===== config.mk =====
export PLATFORM = ihp-sg13g2
export DESIGN_NAME = btn_event_gen
export DESIGN_NICKNAME = d
export VERILOG_FILES = /design/src/rtl/btn_pkg.sv /design/src/rtl/btn_channel.sv /design/src/rtl/btn_event_gen.sv
export SDC_FILE = /design/constraint.sdc
export NUM_CORES = 1
export LEC_CHECK = 0
export ABC_AREA = 0
export BUFFER_PORTS_ARGS = -buffer_cell sg13g2_buf_2
export CAP_MARGIN = 10
export CORE_MARGIN = 20
export CORE_UTILIZATION = 24
export CTS_BUF_LIST = sg13g2_buf_2
export DETAILED_ROUTE_END_ITERATION = 10
export HOLD_SLACK_MARGIN = 0.03
export PLACE_DENSITY_LB_ADDON = 0.05
export SYNTH_ARGS = -nofsm -noshare
export SYNTH_HDL_FRONTEND = slang
export SYNTH_SLANG_ARGS = --single-unit

===== constraint.sdc =====
create_clock -name clk -period 1.1 [get_ports clk]
set_input_delay 0 -clock clk [delete_from_list [all_inputs] [get_ports clk]]
set_output_delay 0 -clock clk [all_outputs]
set_load 0.01 [all_outputs]

===== src/rtl/btn_pkg.sv =====
// Shared types and default timing for the push-button front end (25 MHz board clock).
package btn_pkg;

    typedef enum logic [1:0] {
        IDLE    = 2'd0,
        PRESSED = 2'd1,
        REPEAT  = 2'd2
    } btn_state_t;

    localparam int DEFAULT_DEBOUNCE_CYCLES = 250000;    // 10 ms
    localparam int DEFAULT_REPEAT_DELAY    = 12500000;  // 500 ms
    localparam int DEFAULT_REPEAT_RATE     = 2500000;   // 100 ms
    localparam int DEFAULT_CNT_W           = 24;

    function automatic int max3(input int a, input int b, input int c);
        int m;
        m = (a > b) ? a : b;
        return (m > c) ? m : c;
    endfunction

endpackage


===== src/rtl/btn_channel.sv =====
// One button: 2-flop synchronizer, debounce counter and press FSM.
// Hold-to-repeat is built only when BTN_AUTO_REPEAT_EN is defined.
module btn_channel
    import btn_pkg::*;
#(
    parameter int DEBOUNCE_CYCLES = DEFAULT_DEBOUNCE_CYCLES,
`ifdef BTN_AUTO_REPEAT_EN
    parameter int REPEAT_DELAY    = DEFAULT_REPEAT_DELAY,
    parameter int REPEAT_RATE     = DEFAULT_REPEAT_RATE,
`endif
    parameter int CNT_W           = DEFAULT_CNT_W
) (
    input  logic clk,
    input  logic reset,
    input  logic btn_raw,
    output logic held,
    output logic evt
);

    localparam logic [CNT_W-1:0] DB_LAST = CNT_W'(DEBOUNCE_CYCLES - 1);
`ifdef BTN_AUTO_REPEAT_EN
    localparam logic [CNT_W-1:0] RPT_FIRST_LAST = CNT_W'(REPEAT_DELAY - 1);
    localparam logic [CNT_W-1:0] RPT_RATE_LAST  = CNT_W'(REPEAT_RATE - 1);
`endif

    logic             sync1_reg;
    logic             sync2_reg;
    logic             held_reg;
    logic             evt_reg;
    logic             db_active_reg;
    logic [CNT_W-1:0] cnt_reg;
    logic [CNT_W-1:0] db_cnt;
    btn_state_t       state_reg;

    // The counter is shared with the repeat timer, so a fresh mismatch always counts from 0.
    assign db_cnt = db_active_reg ? cnt_reg : '0;

    always_ff @(posedge clk) begin
        if (!reset) begin
            sync1_reg     <= 1'b0;
            sync2_reg     <= 1'b0;
            held_reg      <= 1'b0;
            evt_reg       <= 1'b0;
            db_active_reg <= 1'b0;
            cnt_reg       <= '0;
            state_reg     <= IDLE;
        end else begin
            sync1_reg <= btn_raw;
            sync2_reg <= sync1_reg;
            evt_reg   <= 1'b0;
            if (sync2_reg != held_reg) begin
                if (db_cnt == DB_LAST) begin
                    held_reg      <= sync2_reg;
                    cnt_reg       <= '0;
                    db_active_reg <= 1'b0;
                    if (sync2_reg) begin
                        state_reg <= PRESSED;
                        evt_reg   <= 1'b1;
                    end else begin
                        state_reg <= IDLE;
                    end
                end else begin
                    cnt_reg       <= db_cnt + 1'b1;
                    db_active_reg <= 1'b1;
                end
            end else if (db_active_reg) begin
                // A glitch that did not survive debounce also restarts the repeat timer.
                cnt_reg       <= '0;
                db_active_reg <= 1'b0;
            end else begin
                case (state_reg)
`ifdef BTN_AUTO_REPEAT_EN
                    PRESSED: begin
                        if (cnt_reg == RPT_FIRST_LAST) begin
                            evt_reg   <= 1'b1;
                            cnt_reg   <= '0;
                            state_reg <= REPEAT;
                        end else begin
                            cnt_reg <= cnt_reg + 1'b1;
                        end
                    end
                    REPEAT: begin
                        if (cnt_reg == RPT_RATE_LAST) begin
                            evt_reg <= 1'b1;
                            cnt_reg <= '0;
                        end else begin
                            cnt_reg <= cnt_reg + 1'b1;
                        end
                    end
`endif
                    default: cnt_reg <= '0;
                endcase
            end
        end
    end

    assign held = held_reg;
    assign evt  = evt_reg;

endmodule


===== src/rtl/btn_event_gen.sv =====
// Two debounced button channels producing increment/decrement events; plus wins a tie.
// Optional hold-to-repeat: define BTN_AUTO_REPEAT_EN.
module btn_event_gen
    import btn_pkg::*;
#(
    parameter int DEBOUNCE_CYCLES = DEFAULT_DEBOUNCE_CYCLES,
    parameter int REPEAT_DELAY    = DEFAULT_REPEAT_DELAY,
    parameter int REPEAT_RATE     = DEFAULT_REPEAT_RATE,
    parameter int CNT_W           = DEFAULT_CNT_W
) (
    input  logic clk,
    input  logic reset,
    input  logic btn_plus_raw,
    input  logic btn_minus_raw,
    output logic inc_pulse,
    output logic dec_pulse,
    output logic plus_held,
    output logic minus_held
);

    localparam int TIMING_MAX = max3(DEBOUNCE_CYCLES, REPEAT_DELAY, REPEAT_RATE);

    generate
        if (TIMING_MAX > (2 ** CNT_W) - 1) begin : g_cnt_w_check
            $error("CNT_W too narrow for the configured timing");
        end
    endgenerate

    // Index 0 is the plus channel, index 1 the minus channel.
    logic [1:0] raw_vec;
    logic [1:0] held_vec;
    logic [1:0] evt_vec;

    assign raw_vec = {btn_minus_raw, btn_plus_raw};

    genvar gi;
    generate
        for (gi = 0; gi < 2; gi++) begin : g_chan
            btn_channel #(
                .DEBOUNCE_CYCLES (DEBOUNCE_CYCLES),
`ifdef BTN_AUTO_REPEAT_EN
                .REPEAT_DELAY    (REPEAT_DELAY),
                .REPEAT_RATE     (REPEAT_RATE),
`endif
                .CNT_W           (CNT_W)
            ) u_chan (
                .clk     (clk),
                .reset   (reset),
                .btn_raw (raw_vec[gi]),
                .held    (held_vec[gi]),
                .evt     (evt_vec[gi])
            );
        end
    endgenerate

    // A coincident decrement is dropped, not deferred.
    assign inc_pulse  = evt_vec[0];
    assign dec_pulse  = evt_vec[1] & ~evt_vec[0];
    assign plus_held  = held_vec[0];
    assign minus_held = held_vec[1];

endmodule


===== ihp-sg13g2_excerpts/config.mk =====
# Some lines of ihp-sg13g2/config.mk
# The design's config.mk overrides what is set with ?=.
export DONT_USE_CELLS += \
sg13g2_lgcp_1 \
sg13g2_sighold \
sg13g2_slgcp_1 \
sg13g2_dfrbp_2
export MIN_ROUTING_LAYER    ?= Metal2
export MAX_ROUTING_LAYER    ?= Metal5

===== ihp-sg13g2_excerpts/tech.lef =====
# Some lines of ihp-sg13g2/lef/sg13g2_tech.lef
LAYER Metal1
  TYPE ROUTING ;
  DIRECTION HORIZONTAL ;
  PITCH 0.42 ;
  WIDTH 0.16 ;
END Metal1
LAYER Metal2
  TYPE ROUTING ;
  DIRECTION VERTICAL ;
  PITCH 0.48 ;
  WIDTH 0.20 ;
END Metal2
LAYER Metal3
  TYPE ROUTING ;
  DIRECTION HORIZONTAL ;
  PITCH 0.42 ;
  WIDTH 0.20 ;
END Metal3
LAYER Metal4
  TYPE ROUTING ;
  DIRECTION VERTICAL ;
  PITCH 0.48 ;
  WIDTH 0.20 ;
END Metal4
LAYER Metal5
  TYPE ROUTING ;
  DIRECTION HORIZONTAL ;
  PITCH 0.42 ;
  WIDTH 0.20 ;
END Metal5
# Some lines of ihp-sg13g2/lef/sg13g2_stdcell.lef
SITE CoreSite
  CLASS CORE ;
  SIZE 0.48 BY 3.78 ;
END CoreSite

===== ihp-sg13g2_excerpts/setRC.tcl =====
# Some lines of ihp-sg13g2/setRC.tcl
# kohm/um and pF/um, for estimates until the routed wires are extracted.
set_layer_rc -layer Metal2 -resistance 2.53519E-03 -capacitance 1.69121E-04
set_layer_rc -layer Metal3 -resistance 1.54329E-03 -capacitance 1.82832E-04
set_layer_rc -layer Metal4 -resistance 6.31424E-04 -capacitance 1.66454E-04
set_layer_rc -layer Metal5 -resistance 6.84051E-04 -capacitance 8.57431E-05
set_wire_rc -signal -resistance 2.07259E-03 -capacitance 1.73072E-04
set_wire_rc -clock -resistance 2.48603E-03 -capacitance 1.44812E-04

===== ihp-sg13g2_excerpts/cells.lib =====
/* An excerpt, not the whole library; the values are those that the flow read. It holds, for a
   selection of cell families, the type with the most total area after synthesis of run 1. It also
   covers part of the worst setup path after synthesis of run 1. Some of that path's arcs have their
   delay table, with only the index points near the path's slews and loads. Of an arc's conditions,
   only those that set its delay on the path are kept. Everything else is left out. */
/* ihp-sg13g2/lib/sg13g2_stdcell_typ_1p20V_25C.lib */
library (sg13g2_stdcell_typ_1p20V_25C) {
  delay_model : table_lookup;
  capacitive_load_unit (1,pf);
  leakage_power_unit : "1pW";
  time_unit : "1ns";
  voltage_unit : "1V";
  nom_temperature : 25;
  nom_voltage : 1.2;
  operating_conditions (sg13g2_stdcell_typ_1p20V_25C) {
    process : 1;
    temperature : 25;
    voltage : 1.2;
  }
  lu_table_template (TIMING_DELAY_7x7ds1) {
    variable_1 : input_net_transition;
    variable_2 : total_output_net_capacitance;
  }
  cell (sg13g2_a221oi_1) {
    area : 14.5152;
    pin (Y) {
      direction : "output";
      function : "!((A1*A2)+(B1*B2)+C1)";
      timing () {
        related_pin : "B2";
        timing_sense : negative_unate;
        timing_type : combinational;
        when : "(A1 * !A2 * B1 * !C1)";
        cell_rise (TIMING_DELAY_7x7ds1) {
          index_1 ("0.0186, 0.0966");
          index_2 ("0.001, 0.0234");
          values ( \
            "0.107336, 0.3069", \
            "0.136267, 0.33759" \
          );
        }
      }
    }
    pin (A1) {
      direction : "input";
      capacitance : 0.00296655;
      rise_capacitance : 0.00294125;
      fall_capacitance : 0.00299185;
    }
    pin (A2) {
      direction : "input";
      capacitance : 0.00300247;
      rise_capacitance : 0.00305076;
      fall_capacitance : 0.00295419;
    }
    pin (B1) {
      direction : "input";
      capacitance : 0.00292453;
      rise_capacitance : 0.00291621;
      fall_capacitance : 0.00293285;
    }
    pin (B2) {
      direction : "input";
      capacitance : 0.00302059;
      rise_capacitance : 0.00308525;
      fall_capacitance : 0.00295594;
    }
    pin (C1) {
      direction : "input";
      capacitance : 0.0028559;
      rise_capacitance : 0.00293337;
      fall_capacitance : 0.00277843;
    }
  }
  cell (sg13g2_buf_4) {
    area : 14.5152;
    pin (X) {
      direction : "output";
      function : "A";
      timing () {
        related_pin : "A";
        timing_sense : positive_unate;
        timing_type : combinational;
        cell_fall (TIMING_DELAY_7x7ds1) {
          index_1 ("0.0186, 0.0966, 0.174");
          index_2 ("0.001, 0.0936");
          values ( \
            "0.0624446, 0.126646", \
            "0.0998451, 0.165055", \
            "0.124525, 0.191821" \
          );
        }
      }
    }
    pin (A) {
      direction : "input";
      capacitance : 0.00370215;
      rise_capacitance : 0.0038592;
      fall_capacitance : 0.00354511;
    }
  }
  cell (sg13g2_dfrbpq_1) {
    area : 48.9888;
    cell_leakage_power : 510.516;
    pin (Q) {
      direction : "output";
      function : "IQ";
      timing () {
        related_pin : "CLK";
        timing_sense : non_unate;
        timing_type : rising_edge;
        cell_rise (TIMING_DELAY_7x7ds1) {
          index_1 ("0.0186, 0.0966");
          index_2 ("0.001, 0.0234, 0.039");
          values ( \
            "0.156312, 0.221556, 0.264872", \
            "0.193883, 0.259702, 0.303134" \
          );
        }
      }
    }
    pin (CLK) {
      direction : "input";
      capacitance : 0.00276968;
      rise_capacitance : 0.00296935;
      fall_capacitance : 0.00253673;
    }
    pin (D) {
      direction : "input";
      capacitance : 0.00141962;
      rise_capacitance : 0.00140953;
      fall_capacitance : 0.00142972;
    }
    pin (RESET_B) {
      direction : "input";
      capacitance : 0.00508666;
      rise_capacitance : 0.00509659;
      fall_capacitance : 0.00507838;
    }
    ff (IQ,IQN) {
      clear : "RESET_B'";
      clocked_on : "CLK";
      next_state : "D";
    }
  }
  cell (sg13g2_nand4_1) {
    area : 10.8864;
    cell_leakage_power : 91.5718;
    pin (Y) {
      direction : "output";
      function : "!(A*B*C*D)";
      timing () {
        related_pin : "B";
        timing_sense : negative_unate;
        timing_type : combinational;
        cell_fall (TIMING_DELAY_7x7ds1) {
          index_1 ("0.0186, 0.0966");
          index_2 ("0.001, 0.0234");
          values ( \
            "0.0712232, 0.249198", \
            "0.0971045, 0.281225" \
          );
        }
      }
    }
    pin (A) {
      direction : "input";
      capacitance : 0.00287103;
      rise_capacitance : 0.00290247;
      fall_capacitance : 0.00283958;
    }
    pin (B) {
      direction : "input";
      capacitance : 0.00301034;
      rise_capacitance : 0.00310698;
      fall_capacitance : 0.00291369;
    }
    pin (C) {
      direction : "input";
      capacitance : 0.00302907;
      rise_capacitance : 0.00313842;
      fall_capacitance : 0.00291972;
    }
    pin (D) {
      direction : "input";
      capacitance : 0.00299934;
      rise_capacitance : 0.00312127;
      fall_capacitance : 0.00287742;
    }
  }
  cell (sg13g2_o21ai_1) {
    area : 9.072;
    cell_leakage_power : 126.64;
    pin (Y) {
      direction : "output";
      function : "!((A1+A2)*B1)";
    }
    pin (A1) {
      direction : "input";
      capacitance : 0.00337155;
      rise_capacitance : 0.00346418;
      fall_capacitance : 0.00327892;
    }
    pin (A2) {
      direction : "input";
      capacitance : 0.0033406;
      rise_capacitance : 0.00352754;
      fall_capacitance : 0.00315366;
    }
    pin (B1) {
      direction : "input";
      capacitance : 0.00320963;
      rise_capacitance : 0.00329962;
      fall_capacitance : 0.00311964;
    }
  }
  cell (sg13g2_or3_1) {
    area : 12.7008;
    cell_leakage_power : 121.923;
    pin (X) {
      direction : "output";
      function : "(A+B+C)";
      timing () {
        related_pin : "B";
        timing_sense : positive_unate;
        timing_type : combinational;
        cell_fall (TIMING_DELAY_7x7ds1) {
          index_1 ("0.0186, 0.0966");
          index_2 ("0.001, 0.0234, 0.039");
          values ( \
            "0.128107, 0.203094, 0.240933", \
            "0.156272, 0.231527, 0.269774" \
          );
        }
      }
    }
    pin (A) {
      direction : "input";
      capacitance : 0.00259423;
      rise_capacitance : 0.00260481;
      fall_capacitance : 0.00258366;
    }
    pin (B) {
      direction : "input";
      capacitance : 0.00252763;
      rise_capacitance : 0.00256438;
      fall_capacitance : 0.00249088;
    }
    pin (C) {
      direction : "input";
      capacitance : 0.00240308;
      rise_capacitance : 0.00249939;
      fall_capacitance : 0.00230678;
    }
  }
  cell (sg13g2_or4_1) {
    area : 14.5152;
    pin (X) {
      direction : "output";
      function : "(A+B+C+D)";
      timing () {
        related_pin : "A";
        timing_sense : positive_unate;
        timing_type : combinational;
        cell_fall (TIMING_DELAY_7x7ds1) {
          index_1 ("0.0966, 0.174");
          index_2 ("0.001, 0.0234");
          values ( \
            "0.21251, 0.299456", \
            "0.231399, 0.318971" \
          );
        }
      }
    }
    pin (A) {
      direction : "input";
      capacitance : 0.00258785;
      rise_capacitance : 0.00260102;
      fall_capacitance : 0.00257468;
    }
    pin (B) {
      direction : "input";
      capacitance : 0.00249715;
      rise_capacitance : 0.00253225;
      fall_capacitance : 0.00246206;
    }
    pin (C) {
      direction : "input";
      capacitance : 0.00246439;
      rise_capacitance : 0.00251537;
      fall_capacitance : 0.00241342;
    }
    pin (D) {
      direction : "input";
      capacitance : 0.00238229;
      rise_capacitance : 0.00248657;
      fall_capacitance : 0.00227801;
    }
  }
  cell (sg13g2_xnor2_1) {
    area : 14.5152;
    cell_leakage_power : 194.767;
    pin (Y) {
      direction : "output";
      function : "!(A^B)";
    }
    pin (A) {
      direction : "input";
      capacitance : 0.00562179;
      rise_capacitance : 0.00565498;
      fall_capacitance : 0.0055886;
    }
    pin (B) {
      direction : "input";
      capacitance : 0.00508831;
      rise_capacitance : 0.00510961;
      fall_capacitance : 0.00506701;
    }
  }
}

# == After elaboration in Yosys (flattened, before gate mapping) ==
# Cells that the tools add are included.
# classes
n_mul,0
add_sub_neg,2
mux,6
bitwise,5
magnitude_cmp,0
reduce_logical,8
eq_ne,4
shift,0
n_div,0
# ops
op,count
"24-bit by 1-bit adder with 24-bit output, second input constant",2
"24-bit by 18-bit == test with 1-bit output, second input constant",2
24-bit two-way mux,2
2-bit AND reduction,4
3-bit AND reduction,2
3-bit OR reduction,2
1-bit two-way mux,4
1-bit NOT,4
1-bit inequality test,2
1-bit AND,1
# totals
inputBits,4
mem_bits_ro,0
latch_bits,0
regBits,58
mem_count,0
elab_cells,37
out_inout_bits,4
mem_bits_rw,0

# == Longest topological paths before layout ==
# Gate-level depths: netlist of run 1.
# depth
word_depth,3
depth_mapped,6
depth_no_buf,4

# == Modules after synthesis ==
# Synthesis of run 1 repeated with hierarchy kept, for this count alone.
# hier_totals
cells_unflattened,333
hier_area_um2,5699.0
# by_module_without_submodules
module,n_inst,area_each_um2,cells_each
btn_channel,2,2843.2,166
btn_event_gen,1,12.7,1

# == Least setup slack after synthesis of run 1 ==
# Ideal clock, no wire load.
# synth_timing
path_type,reg2reg
startpoint,reg g_chan[1].u_chan.cnt_reg[0]
endpoint,reg g_chan[1].u_chan.cnt_reg[20]
required_ns,0.962
path_slack_ns,-0.056
stages_incl_launch_ff,7
t_arrival_ns,1.018
n_path_buf,2
period_less_slack_ns,1.156
path_cell_list,dfrbpq_1 > nand4_1 > or4_1 > buf_4 > buf_4 > or3_1 > a221oi_1
# synth_via
elab_chain_len,3
word_cells_on_any_way,4
classes_between,add/sub: 1; eq/ne: 1; mux: 1; reduce/logical: 1
# synth_lines
element,line_no,text
start: declaration,btn_channel.sv:31,logic [CNT_W-1:0] cnt_reg;
start signal: assignment,btn_channel.sv:63,cnt_reg <= db_cnt + 1'b1;
24-bit two-way mux *,btn_channel.sv:36,assign db_cnt = db_active_reg ? cnt_reg : '0;
branches (longest 2 deep; another with 24-bit by 1-bit adder with 24-bit output),n/a,
# Mark *: on every way between the ends.
# A chain may end at the register's enable or synchronous reset.

# == Worst setup path after layout of run 1 ==
# layout_timing
startpoint,reg g_chan[1].u_chan.cnt_reg[1]
endpoint,reg g_chan[1].u_chan.held_reg
# layout_via
elab_chain_len,3
# layout_lines
element,line_no,text
24-bit two-way mux,btn_channel.sv:36,
24-bit by 18-bit == test with 1-bit output,btn_channel.sv:52,if (db_cnt == DB_LAST) begin
2-bit AND reduction (no line),n/a,
end signal: assignment,btn_channel.sv:53,held_reg <= sync2_reg;
end: declaration,btn_channel.sv:28,logic held_reg;
# No other way between the ends.

# == Cells and area after synthesis of run 1, for the excerpt's cell types ==
# synth_cells_by_type
cell,count,total_area_um2
dfrbpq_1,58,2841.4
xnor2_1,18,261.3
or3_1,18,228.6
nand4_1,18,196.0
o21ai_1,21,190.5
a221oi_1,12,174.2
buf_4,4,58.1
or4_1,3,43.5
types not in the excerpt (21),169,1609.4
all cells,321,5602.9

# == Worst setup path after synthesis of run 1, arc by arc ==
# Ideal clock, no wire load.
# synth_launch
path_type,reg2reg
launch_clk_at_ns,0.0000
# synth_arcs
cell,arc,edges,in_slew_ns,fanout,load_cap_pF,cell_delay_ns,t_out_ns
dfrbpq_1,CLK to Q,rise to rise,0.0000,5,0.0178,0.1960,0.1960
nand4_1,B to Y,rise to fall,0.0814,3,0.0084,0.1524,0.3485
or4_1,A to X,fall to fall,0.1324,1,0.0036,0.2312,0.5796
buf_4,A to X,fall to fall,0.0446,8,0.0211,0.0889,0.6685
buf_4,A to X,fall to fall,0.0318,10,0.0320,0.0903,0.7588
or3_1,B to X,fall to fall,0.0393,1,0.0030,0.1421,0.9010
a221oi_1,B2 to Y,fall to rise,0.0349,1,0.0014,0.1170,1.0180
# synth_path_end
t_arrival_ns,1.0180
required_ns,0.9620
path_slack_ns,-0.0560

==> reports/results.txt, run 1 <==
Setup CP Type = reg -> reg
Layout Cells excl Fill = 534
Core Rows = 39
Fin util = 0.350
Wire per inst = 20.9 um
Detail Route Metal4 WL = 59 um
Largest family of logic cells by synthesized area = simple AND/OR/NAND/NOR gates
Initial core utilization = 0.250
Final std cell area, no fill = 7850 um^2
Final GP Congestion = 0.476
Fmax = 0.813 GHz
Sw frac = 0.150
Root Buffer = buf_2
Area growth, synth to finish = 40.1%
Die height = 193 um
GRT overflow = 0
Nets@finish = 534
Well Taps = 0
Multi-input gate area = 2780 um^2
Input/output buffers = 7
Max-slew violations = 0
Clock Path Buffers = 2
Net Sw Power = 0.000560 W
Most frequent cells in the layout = 92 x buf_1, 58 x tiehi, 50 x dfrbpq_1
Final setup skew = 0.0136 ns
Tmin final = 1.23 ns
Antenna violations before repair = 0
CP Max Fanout = 4
Final setup fails = 50
Compound-Gate Fraction of Synth Area = 0.0913
Clock latency on the worst-skew pair = 0.32 ns
H-Tree Depth = 4
Fraction of layout cells with a size suffix above 1 = 0.228
Max_cap viols = 0
CP endpoint kind = flip-flop
Syn_area_per_cell = 17.5 um^2
Total track usage = 0.0435
Core ar. = 22,400 um^2
Combinational cell fraction of total power = 0.017
Leakage Power = 934 nW
Metal2 wire length = 5410 um
TritonRoute pass-1 iters = 4
Clk slew on worst S/H paths = 0.06 ns
Worst min path class = in -> reg
Io pins = 8
RSZ-0062 raised after global routing = yes
CTS Sinks = 58
Width of the die = 193 um
Area after DPL = 6940 um^2
Worst hold margin = 0.245 ns
Layout filler cell count = 1,507
Final worst setup slack = -0.130 ns
Failing checks = fanout limit, setup timing
Simple-gate share of the synthesized area = 0.288
Power density over the cells = 477 nW/um^2
N_diodes = 0
Vias in the first global route = 3,047
Post-Syn Area = 5600 um^2
WP data arrival = 1.44 ns
XOR/XNOR Fraction of Synth Area = 0.0699
Multiplexer share of the synthesized area = 0.00324
Pwr Total = 0.00375 W
ANT nets after route = 0
Max reg flops = 48
Cells after DPL = 481
Seq/Total Area, Yosys = 0.507
Largest net degree at the start of global routing = 17
#FFs+latches synth = 58
DR iter-0 viols = 88
TritonCTS clock tree = done
Startpoint Class = flip-flop
DRC violations left = 0
WL Metal3 = 5650 um
Measured slew at the worst slew-check pin = 0.210 ns
Most common cell after layout, fill and taps aside = buf_1
Top Metal Used = Metal5
Drt via density = 5.30
Slew headroom = 0.916
Drt total wl = 11,100 um
WP data required = 1.31 ns
Max-fanout violation count = 1
First-pass GRT wire length = 18,100 um
DR vias = 2,828
Synthesis Warnings = 1
Synth Flop Type = dfrbpq_1
Yosys cell types = 29
Final worst-path cycle share = 1.12
Clock buffer count from CTS = 17
Status = complete, but fails checks
Clock group share of total power = 0.223
Worst VDD drop = 4570 uV
Register share of total power = 0.761
DP HPWL = 8370 um
P_int = 0.00319 W
FF+latch area = 2860 um^2
Die footprint = 37,200 um^2
Final Hold Vio Count = 0
Mapped Cells = 321
-- power by group through the flow --
| stage | combinational (W) | sequential, W | clock [W] |
|---|---|---|---|
| finish | 0.0000622 | 0.00285 | 0.000834 |
| global route | 0.0000718 | 0.00284 | 0.000988 |
| CTS | 0.0000599 | 0.00285 | 0.000882 |
| detailed placement | 0.0000469 | 0.00290 | 0 |
| global placement | 0.0000468 | 0.00290 | 0 |
| floorplan | 0.0000337 | 0.00289 | 0 |
-- synth_stat cells (4+ instances only) --
cell type	number	area share
and3_1	4	0.0091
o21ai_1	21	0.034
a221oi_1	12	0.031
buf_1	8	0.010
nor2_1	17	0.022
nor4_1	15	0.029
buf_2	6	0.0097
nand3_1	18	0.029
and2_1	14	0.023
nand2_1	20	0.026
a21oi_1	12	0.019
nand4_1	18	0.035
and4_1	9	0.023
or3_1	18	0.041
inv_1	9	0.0087
xor2_1	9	0.023
dfrbpq_1	58	0.51
buf_4	4	0.010
xnor2_1	18	0.047
nor3_1	16	0.026
-- repair_timing --
action                                 4_1_cts  5_1_grt
hold buffers                                 5        0
setup endpoints to repair                   53       53
resized for setup                           45       29
pin swaps                                   38       19
setup buffers                               18       10
endpoints found under the hold margin        7        0
-- cell type report --
cell class              count  share of cell area
clock buffers              17              0.0197
clock inverters             6             0.00416
inverters                   9             0.00647
multi-input cells         235               0.354
flip-flops and latches     58               0.364
tie cells                  58              0.0536
repair buffers            151               0.198
-- logic make-up (layout without fill, tap and decap cells) --
group / count (synthesis) / in the layout
compound gates: 48 / 48
xor+xnor: 27 / 27
buf+inv: 27 / 183
flops: 58 / 58
mux: 1 / 1
other cells: 1 / 58
simple gates: 159 / 159
-- through the flow --
step,setup TNS [ns],setup WS [ns]
6_report,-3.31,-0.130
5_1_grt,-8.02,-0.204
4_1_cts,-3.96,-0.141
3_5_place_dp,-4.89,-0.135
3_3_place_gp,-4.90,-0.135
2_1_floorplan,-0.0331,-0.0331
-- routing by layer --
| metal | GRT usage | vias up |
|---|---|---|
| Metal1 | - | 1592 |
| Metal2 | 0.0912 | 1209 |
| Metal3 | 0.0831 | 21 |
| Metal4 | 0 | 6 |
| Metal5 | 0 | - |
-- final timing paths --
check	from	end	slack (ns)	depth (start not counted)
setup / recovery	g_chan[1].u_chan.cnt_reg[1]	g_chan[1].u_chan.held	-0.13	6
hold / removal	reset	g_chan[0].u_chan.held	0.24	4
setup reg to reg	g_chan[1].u_chan.cnt_reg[1]	g_chan[1].u_chan.held	-0.13	6
hold reg to reg	g_chan[0].u_chan.sync1_reg	g_chan[0].u_chan.sync2_reg	0.27	1
-- worst max-delay path, cell delays in order, from the launching register on --
cell	delay, ns
dfrbpq_2	0.19
nand4_1	0.11
buf_2	0.11
or4_2	0.22
nor4_2	0.20
buf_2	0.14
mux2_1	0.16
No activity file was read; power rests on OpenSTA's default activity.
==> run 2: changes to the inputs <==
Settings changed: CORE_MARGIN 20 to default, CORE_UTILIZATION 24 to 25.
==> run 2 against run 1 <==
Register-to-register slack gained 0.02 ns. Critical path depth is the same. Critical endpoint is now g_chan[1].u_chan.cnt_reg[19]. Clock-buffer cell count is the same. Fmax grew 1.8%. Worst setup slack gained 0.021 ns. Core utilization grew 0.32 points. The flow still finishes with violations (fanout limit, setup timing). Global-route usage grew 0.41 points. Clock power is essentially flat.
==> reports/results.txt, run 2 (synthesis results as in run 1) <==
Status = complete, but fails checks
Failing checks = fanout limit, setup timing
Final setup skew = 0.0127 ns (-0.000926 ns)
Largest net degree at the start of global routing = 17 (unchanged)
Total track usage = 0.0475 (+0.00405)
Max-slew violations = 0 (unchanged)
Slew headroom = 0.917 (+0.00105)
Input/output buffers = 7 (unchanged)
Most frequent cells in the layout = 79 x buf_1, 58 x tiehi, 56 x buf_2
CP Max Fanout = 5 (+1)
First-pass GRT wire length = 18,000 um (-0.28%)
H-Tree Depth = 4 (unchanged)
Antenna violations before repair = 0 (unchanged)
Setup CP Type = reg -> reg
Final GP Congestion = 0.468 (-1.7%)
WP data required = 1.29 ns (-0.02 ns)
Fraction of layout cells with a size suffix above 1 = 0.245 (+0.0163)
Clock buffer count from CTS = 17 (unchanged)
Clock Path Buffers = 2 (unchanged)
Fmax = 0.828 GHz (+1.8%)
WP data arrival = 1.40 ns (-0.04 ns)
DR vias = 2,764 (-2.3%)
TritonCTS clock tree = done
CP endpoint kind = flip-flop
Clk slew on worst S/H paths = 0.06 ns (about the same)
Root Buffer = buf_2
Die footprint = 34,100 um^2 (-8.2%)
Final setup fails = 50 (unchanged)
Max-fanout violation count = 1 (unchanged)
CP max stage delay = 0.24 ns (+0.02 ns)
Nets@finish = 527 (-1.3%)
Worst path bufs/invs = 2 (unchanged)
Power density over the cells = 482 nW/um^2 (+0.97%)
Worst min path class = in -> reg
Crit path cell chain = nand4_1, buf_4, or4_1, buf_4, or3_1, a221oi_1
CTS Sinks = 58 (unchanged)
Tmin final = 1.21 ns (-0.0213 ns)
Measured slew at the worst slew-check pin = 0.207 ns (-0.00264 ns)
Core Rows = 39 (unchanged)
Max_cap viols = 0 (unchanged)
Final Hold Vio Count = 0 (unchanged)
Worst path slowest cell = or4_1
Wire per inst = 21.1 um (+1.2%)
Drt total wl = 11,100 um (about the same)
Leakage Power = 911 nW (-2.6%)
Startpoint Class = flip-flop
Crit-path leading delay family = simple AND/OR/NAND/NOR gates
N_diodes = 0 (unchanged)
Max reg flops = 48 (unchanged)
Layout filler cell count = 1,481 (-1.7%)
RSZ-0062 raised after global routing = yes
Well Taps = 0 (unchanged)
Die height = 185 um (-4.2%)
CP most frequent cell = buf_4
Drt via density = 5.24 (-0.96%)
Clock latency on the worst-skew pair = 0.33 ns (about the same)
Area growth, synth to finish = 38.7%
Io pins = 8 (unchanged)
DR iter-0 viols = 118 (+34%)
TritonRoute pass-1 iters = 4 (unchanged)
GRT overflow = 0 (unchanged)
DP HPWL = 8240 um (-1.6%)
Final worst-path cycle share = 1.10 (-0.0194)
DRC violations left = 0 (unchanged)
Total negative slack = -2.51 ns (+0.808 ns)
Core ar. = 22,000 um^2 (-1.9%)
Area after DPL = 6860 um^2 (-1.1%)
Initial core utilization = 0.255 (+0.00482)
Final worst setup slack = -0.108 ns (+0.0213 ns)
Vias in the first global route = 2,963 (-2.8%)
Most common cell after layout, fill and taps aside = buf_1
ANT nets after route = 0 (unchanged)
Final std cell area, no fill = 7770 um^2 (-0.99%)
Worst VDD drop = 6390 uV (+40%)
Width of the die = 185 um (-4.2%)
[run 2: cell type report]
cell class / count / area, um^2 / area share
clock buffer: 17 / 154 / 0.0199
timing repair buffer: 144 / 1460 / 0.188
tie: 58 / 421 / 0.0542
sequential: 58 / 2850 / 0.367
clock inverter: 6 / 32.7 / 0.00420
inverter: 9 / 50.8 / 0.00654
multi-input combinational: 235 / 2800 / 0.360
[run 2: where the power goes]
group	internal, W	total, W	switching (W)
combinational	0.0000224	0.0000609	0.0000384
clock	0.000316	0.000834	0.000517
sequential	0.00285	0.00285	0.00000427
total	0.00318	0.00374	0.000560
[run 2: worst register-to-register path, stage delays in order (launching register included)]
cell and delay (ns):
dfrbpq_1 0.20, nand4_1 0.12, buf_4 0.11, or4_1 0.24
buf_4 0.12, or3_1 0.15, a221oi_1 0.14
[run 2: final timing paths]
kind                                             startpoint                           end  slack, ns  cells after the start
worst max-delay path            g_chan[1].u_chan.cnt_reg[0]  g_chan[1].u_chan.cnt_reg[19]      -0.11                      6
worst min-delay path                                  reset    g_chan[1].u_chan.sync2_reg       0.26                      3
worst max register to register  g_chan[1].u_chan.cnt_reg[0]  g_chan[1].u_chan.cnt_reg[19]      -0.11                      6
worst min register to register   g_chan[1].u_chan.sync1_reg    g_chan[1].u_chan.sync2_reg       0.27                      1
[run 2: repair_timing]
| action | in CTS | in global routing |
|---|---|---|
| endpoints found under the setup margin | 53 | 53 |
| gates resized for setup | 62 | 19 |
| setup buffers | 12 | 7 |
| endpoints found under the hold margin | 13 | 0 |
| hold buffers | 5 | 0 |
| pin swaps | 35 | 18 |
[run 2: through the flow]
step | setup slack, ns | cells | util | hold slack (ns) | total power, W
6_report | -0.108 | 527 | 0.353 | 0.257 | 0.00374
5_1_grt | -0.169 | 527 | 0.353 | 0.229 | 0.00391
4_1_cts | -0.115 | 520 | 0.346 | 0.228 | 0.00380
3_5_place_dp | -0.308 | 481 | 0.312 | 0.156 | 0.00294
3_3_place_gp | -0.285 | 481 | 0.312 | 0.157 | 0.00294
2_1_floorplan | -0.0331 | 378 | - | 0.0913 | 0.00293
[run 2: routing by layer]
| metal | wire length [um] | track usage |
|---|---|---|
| Metal5 | 0 | 0 |
| Metal2 | 5610 | 0.104 |
| Metal3 | 5480 | 0.0870 |
| Metal4 | 44 | 0 |
